**src/rtl/branch_predictor.sv**
```systemverilog
// Direct-mapped branch target buffer with 2-bit saturating counters and
// resolved-branch / misprediction statistics. Lookup is combinational.
module branch_predictor #(
    parameter int ENTRIES   = 16,
    parameter int PC_W      = 64,
    parameter int TAG_W     = 10,
    parameter int CNT_W     = 32,
    parameter int PRED_MODE = 1
) (
    input  logic             clk,
    input  logic             reset,
    input  logic [PC_W-1:0]  lookup_pc,
    output logic             pred_hit,
    output logic             pred_taken,
    output logic [PC_W-1:0]  pred_target,
    input  logic             upd_valid,
    input  logic [PC_W-1:0]  upd_pc,
    input  logic             upd_taken,
    input  logic [PC_W-1:0]  upd_target,
    input  logic             upd_pred_taken,
    input  logic             flush_all,
    output logic [CNT_W-1:0] stat_updates,
    output logic [CNT_W-1:0] stat_mispredicts
);

    localparam int IDX_W = $clog2(ENTRIES);

    logic [ENTRIES-1:0] valid_reg;
    logic [TAG_W-1:0]   tag_reg    [ENTRIES];
    logic [PC_W-1:0]    target_reg [ENTRIES];
    logic [1:0]         ctr_reg    [ENTRIES];

    logic [CNT_W-1:0]   stat_updates_reg;
    logic [CNT_W-1:0]   stat_mispredicts_reg;

    logic [IDX_W-1:0]   lookup_idx;
    logic [TAG_W-1:0]   lookup_tag;
    logic               lookup_match;

    logic [IDX_W-1:0]   upd_idx;
    logic [TAG_W-1:0]   upd_tag;
    logic               upd_hit;
    logic [1:0]         upd_ctr;
    logic [1:0]         ctr_next;
    logic [ENTRIES-1:0] upd_sel;
    logic               upd_mispredict;
    logic               unused_bits;

    // Only the index and tag fields of the update PC participate.
    assign unused_bits = ^upd_pc;

    assign lookup_idx = lookup_pc[IDX_W+1:2];
    assign lookup_tag = lookup_pc[IDX_W+1+TAG_W:IDX_W+2];
    assign upd_idx    = upd_pc[IDX_W+1:2];
    assign upd_tag    = upd_pc[IDX_W+1+TAG_W:IDX_W+2];

    for (genvar gi = 0; gi < ENTRIES; gi++) begin : g_sel
        assign upd_sel[gi] = (upd_idx == IDX_W'(gi));
    end

    // Outputs are gated by reset so the table contents are irrelevant while it is held.
    assign lookup_match = reset && valid_reg[lookup_idx] &&
                          (tag_reg[lookup_idx] == lookup_tag);

    always_comb begin
        pred_hit    = lookup_match;
        pred_taken  = 1'b0;
        pred_target = lookup_pc + PC_W'(4);
        if (lookup_match) begin
            pred_target = target_reg[lookup_idx];
            if (PRED_MODE == 1) begin
                pred_taken = ctr_reg[lookup_idx][1];
            end
        end
    end

    assign upd_hit = valid_reg[upd_idx] && (tag_reg[upd_idx] == upd_tag);
    assign upd_ctr = ctr_reg[upd_idx];

    always_comb begin
        ctr_next = upd_ctr;
        if (upd_taken) begin
            if (upd_ctr != 2'b11) begin
                ctr_next = upd_ctr + 2'b01;
            end
        end else begin
            if (upd_ctr != 2'b00) begin
                ctr_next = upd_ctr - 2'b01;
            end
        end
    end

    always_ff @(posedge clk) begin
        if (!reset) begin
            valid_reg <= '0;
            for (int i = 0; i < ENTRIES; i++) begin
                ctr_reg[i] <= 2'b01;
            end
        end else if (flush_all) begin
            valid_reg <= '0;
        end else if (upd_valid) begin
            for (int i = 0; i < ENTRIES; i++) begin
                if (upd_sel[i]) begin
                    if (upd_hit) begin
                        ctr_reg[i] <= ctr_next;
                        if (upd_taken) begin
                            target_reg[i] <= upd_target;
                        end
                    end else if (upd_taken) begin
                        // Allocation evicts whatever occupied this slot.
                        valid_reg[i]  <= 1'b1;
                        tag_reg[i]    <= upd_tag;
                        target_reg[i] <= upd_target;
                        ctr_reg[i]    <= 2'b10;
                    end
                end
            end
        end
    end

    assign upd_mispredict = upd_taken != upd_pred_taken;

    // Statistics keep counting through a flush; they saturate rather than wrap.
    always_ff @(posedge clk) begin
        if (!reset) begin
            stat_updates_reg     <= '0;
            stat_mispredicts_reg <= '0;
        end else if (upd_valid) begin
            if (stat_updates_reg != '1) begin
                stat_updates_reg <= stat_updates_reg + CNT_W'(1);
            end
            if (upd_mispredict && (stat_mispredicts_reg != '1)) begin
                stat_mispredicts_reg <= stat_mispredicts_reg + CNT_W'(1);
            end
        end
    end

    assign stat_updates     = stat_updates_reg;
    assign stat_mispredicts = stat_mispredicts_reg;

endmodule

```
**config.mk**
```make
export PLATFORM = asap7
export DESIGN_NAME = branch_predictor
export DESIGN_NICKNAME = d
export VERILOG_FILES = /design/src/rtl/branch_predictor.sv
export SDC_FILE = /design/constraint.sdc
export NUM_CORES = 2
export LEC_CHECK = 0
export ABC_AREA = 1
export BUFFER_PORTS_ARGS = -buffer_cell BUFx2_ASAP7_75t_R
export CORE_AREA = 2 2 61.8 62
export CORNER = WC
export CTS_BUF_LIST = BUFx16f_ASAP7_75t_R
export DETAILED_ROUTE_END_ITERATION = 8
export DIE_AREA = 0 0 63.8 64
export PLACE_DENSITY = 0.53
export SLEW_MARGIN = 5
export SYNTH_ARGS = -nofsm -noshare
export SYNTH_HDL_FRONTEND = slang
export SYNTH_SLANG_ARGS = --single-unit
```
**constraint.sdc**
```tcl
# times in ps, capacitances in fF
create_clock -name clk -period 1100 [get_ports clk]
set_clock_uncertainty 5 [all_clocks]
set_input_delay 220 -clock clk [delete_from_list [all_inputs] [get_ports clk]]
set_output_delay 220 -clock clk [all_outputs]
set_load 2 [all_outputs]
```
==> flow_summary.json <==
{
  "status": "completed",
  "grt_pass1_vias": 78649,
  "wire_per_inst_um": 3.715,
  "grt_max_degree": 69,
  "num_vias": 90889,
  "antennaDiodeCount": 0,
  "peakVddDrop_v": 0.001659,
  "cp_max_fo": 7,
  "port_buffers": 277,
  "root_buffer": "BUFx16f",
  "core_um2": 3564,
  "routed_wl_um": 39750,
  "slew_headroom": 0.1383,
  "ys_seq_area_frac": 0.3038,
  "track_usage": 0.1126,
  "arrival_ps": 861,
  "drc": 0,
  "holdPathStages": 1,
  "synth.avg_cell_area_um2": 0.1252,
  "hold_violations": 0,
  "cts_tree": "done",
  "htreeDepth": 3,
  "maxSlewViolCount": 0,
  "setup_violations": 0,
  "clk_pin_slew_worst_paths_ps": 24,
  "dp_hpwl_um": 27520,
  "synthFlopType": "DFFHQNx1",
  "yosys.area.top_type_share": 0.3038,
  "drive_above_1_share": 0.1999,
  "period_minus_slack_ps": 1086,
  "dieArea_um2": 4083,
  "path_cells": "BUFx10 -> NOR2x2 -> BUFx4f -> BUFx2 -> AOI22x1 -> AO21x1 -> AOI21x1 -> NOR2x2 -> XOR2x2 -> NAND2x1 -> NOR2x1 -> NAND3x2 -> BUFx6f -> BUFx3 -> NAND2x1 -> OAI21x1 -> BUFx2",
  "ys_ff_latch": 1296,
  "worst-setup-path-type": "input port to output port",
  "yosysTopAreaCell": "DFFHQNx1",
  "dp_cells": 10536,
  "detail-route-antenna-nets": 0,
  "grt_pass1_wl_um": 55000,
  "netlist_area_um2": 1244,
  "area_growth_syn_to_layout_pct": 4.407,
  "drt-initial-drc-count": 1717,
  "cp-start-kind": "input port",
  "r2r_cells": 14,
  "insertion_delay_ps": 136,
  "layout.nets": 10168,
  "finalCritPeriodShare": 0.9871,
  "synthCells": 9937,
  "start_util": 0.3490,
  "grt_overflow_total": 0,
  "cp_slowest_cell": "XOR2x2",
  "cts.hold.buffers_added": 0,
  "place_congestion": 0.5949,
  "cts_made_buffers": 83,
  "first_pass_iters": 7,
  "synthTopCellsByArea": "DFFHQNx1, NAND3x1, OAI21x1, NAND2x1, OA21x2",
  "cts_sinks": 1296,
  "num_rows": 221,
  "yosys_warnings": 1,
  "layoutNonFillerInstCount": 10700,
  "required_ps": 875,
  "die_w_um": 63.80,
  "routed_via_density": 8.494,
  "synthDistinctLibCells": 43,
  "syn_nets": 10135,
  "worst_path_largest_cell_delay_ps": 59,
  "hold_class": "flip-flop to flip-flop",
  "cp-end-kind": "output port",
  "largest_reg_flops": 1024,
  "p_per_area_nw_per_um2": 2061,
  "worst_pin_slew_ps": 275.8,
  "io_pins": 328,
  "async_reset_ff_frac": 0,
  "p_leak_nw": 15060,
  "cts_buffer_depth": 3,
  "die_h_um": 64,
  "maxCapViolCount": 0,
  "rsz0062_at_grt": "true",
  "utilization": 0.3644,
  "max_clock_freq_mhz": 921.0
}
through the flow:
| step | cell area (um^2) | hold WS [ps] | setup WS (ps) | power (W) | setup TNS [ps] |
|---|---|---|---|---|---|
| after global placement | 1262 | 73.44 | -19.63 | 0.001832 | -274.0 |
| after global routing | 1299 | 76.84 | -4.571 | 0.002743 | -15.49 |
| final | 1299 | 73.66 | 14.19 | 0.002677 | 0 |
| after floorplan | 1244 | 70.70 | 71.70 | 0.001753 | 0 |
| after detailed placement | 1262 | 73.40 | -19.07 | 0.001836 | -164.3 |
| after CTS | 1295 | 74.53 | -0.4421 | 0.002680 | -0.4421 |
report_power, final:
| group | leakage, nW | internal, W | total [W] | switching (W) |
|---|---|---|---|---|
| clock network | 668 | 0.000435 | 0.000871 | 0.000435 |
| registers | 3500 | 0.00125 | 0.00128 | 0.0000333 |
| logic | 10900 | 0.000207 | 0.000523 | 0.000305 |
| total | 15100 | 0.00189 | 0.00268 | 0.000774 |
area by class of cell:
| cell class | count | area [um^2] |
|---|---|---|
| fill | 16594 | 2265 |
| multi-input combinational | 6288 | 724.6 |
| sequential | 1296 | 377.9 |
| timing repair buffer | 846 | 79.65 |
| inverter | 1455 | 64.30 |
| clock buffer | 86 | 27.59 |
| tap | 665 | 19.39 |
| clock inverter | 64 | 5.190 |
metal layers:
layer / vias up / routed length [um] / share of wire / global-route usage
M7: - / 6 / 0.00015 / 0.0001609
M2: 52325 / 14980 / 0.38 / 0.2634
M5: 10 / 1211 / 0.030 / 0.02174
M1: 32394 / - / - / -
M4: 537 / 4293 / 0.11 / 0.03241
M3: 5621 / 19260 / 0.48 / 0.2291
M6: 2 / 5 / 0.00013 / 0
synth_stat cells (46+ instances only):
cell      count
BUFx6f       78
OA211x2      46
AO221x1     166
AO21x1      115
NAND2x1    1542
INVx1      1446
NAND3x1    1093
OAI21x1    1428
AND2x2       83
BUFx3       129
AOI221x1     60
AOI21x1     184
BUFx2       610
XOR2x2       50
NOR3x1       59
NOR2x1      386
DFFHQNx1   1296
AND3x1      111
OA21x2      766
worst paths after layout:
check / endpoint / slack [ps] / startpoint
worst max-delay path: pred_target[45] / 14 / lookup_pc[2]
worst min-delay path: stat_updates[28] / 74 / stat_updates[28]
worst max register to register: target_reg[7][40] / 295 / tag_reg[13][1]
worst min register to register: stat_updates[28] / 74 / stat_updates[28]
logic make-up (layout without fill, tap and decap cells):
logic type / after synthesis / in the layout / synth area share
compound gates: 2836 / 2836 / 0.2638
xor+xnor: 66 / 66 / 0.008510
buf+inv: 2353 / 2451 / 0.1142
flops: 1296 / 1296 / 0.3038
simple gates: 3386 / 3386 / 0.3097
critical path: cells and delay by family:
| family | cells | cell delay, ps |
|---|---|---|
| buf+inv | 6 | 238 |
| simple gates | 6 | 204 |
| compound gates | 4 | 111 |
| xor+xnor | 1 | 59 |
layout by cell type (no fill, tap or decap), types with 6 or more instances in the layout:
| master | count |
|---|---|
| NAND2x1 | 1539 |
| INVx1 | 1456 |
| OAI21x1 | 1428 |
| DFFHQNx1 | 1296 |
| NAND3x1 | 1092 |
| OA21x2 | 766 |
| BUFx2 | 499 |
| NOR2x1 | 379 |
| AOI21x1 | 184 |
| AO221x1 | 166 |
| BUFx6f | 152 |
| AO21x1 | 115 |
| AND3x1 | 111 |
| BUFx3 | 99 |
| BUFx16f | 86 |
| AND2x2 | 82 |
| BUFx5 | 79 |
| AOI221x1 | 60 |
| NOR3x1 | 59 |
| XOR2x2 | 50 |
| OA211x2 | 46 |
| INVx2 | 34 |
| AO22x1 | 30 |
| AND4x1 | 30 |
| OR3x1 | 22 |
| AOI22x1 | 18 |
| OAI22x1 | 17 |
| NAND2x2 | 16 |
| XNOR2x2 | 16 |
| NAND3x2 | 14 |
| INVx3 | 12 |
| OR4x1 | 12 |
| NOR2x2 | 10 |
| AND5x1 | 10 |
| BUFx4f | 7 |
| BUFx12f | 7 |
| INVx5 | 6 |
repair_timing:
| action | in CTS | in global routing |
|---|---|---|
| resized for setup | 2 | 53 |
| pin swaps | 0 | 18 |
| setup buffers | 0 | 11 |
| setup endpoints to repair | 31 | 45 |
| cloned | 0 | 3 |
Note: power is estimated with default switching activity, not from simulation.
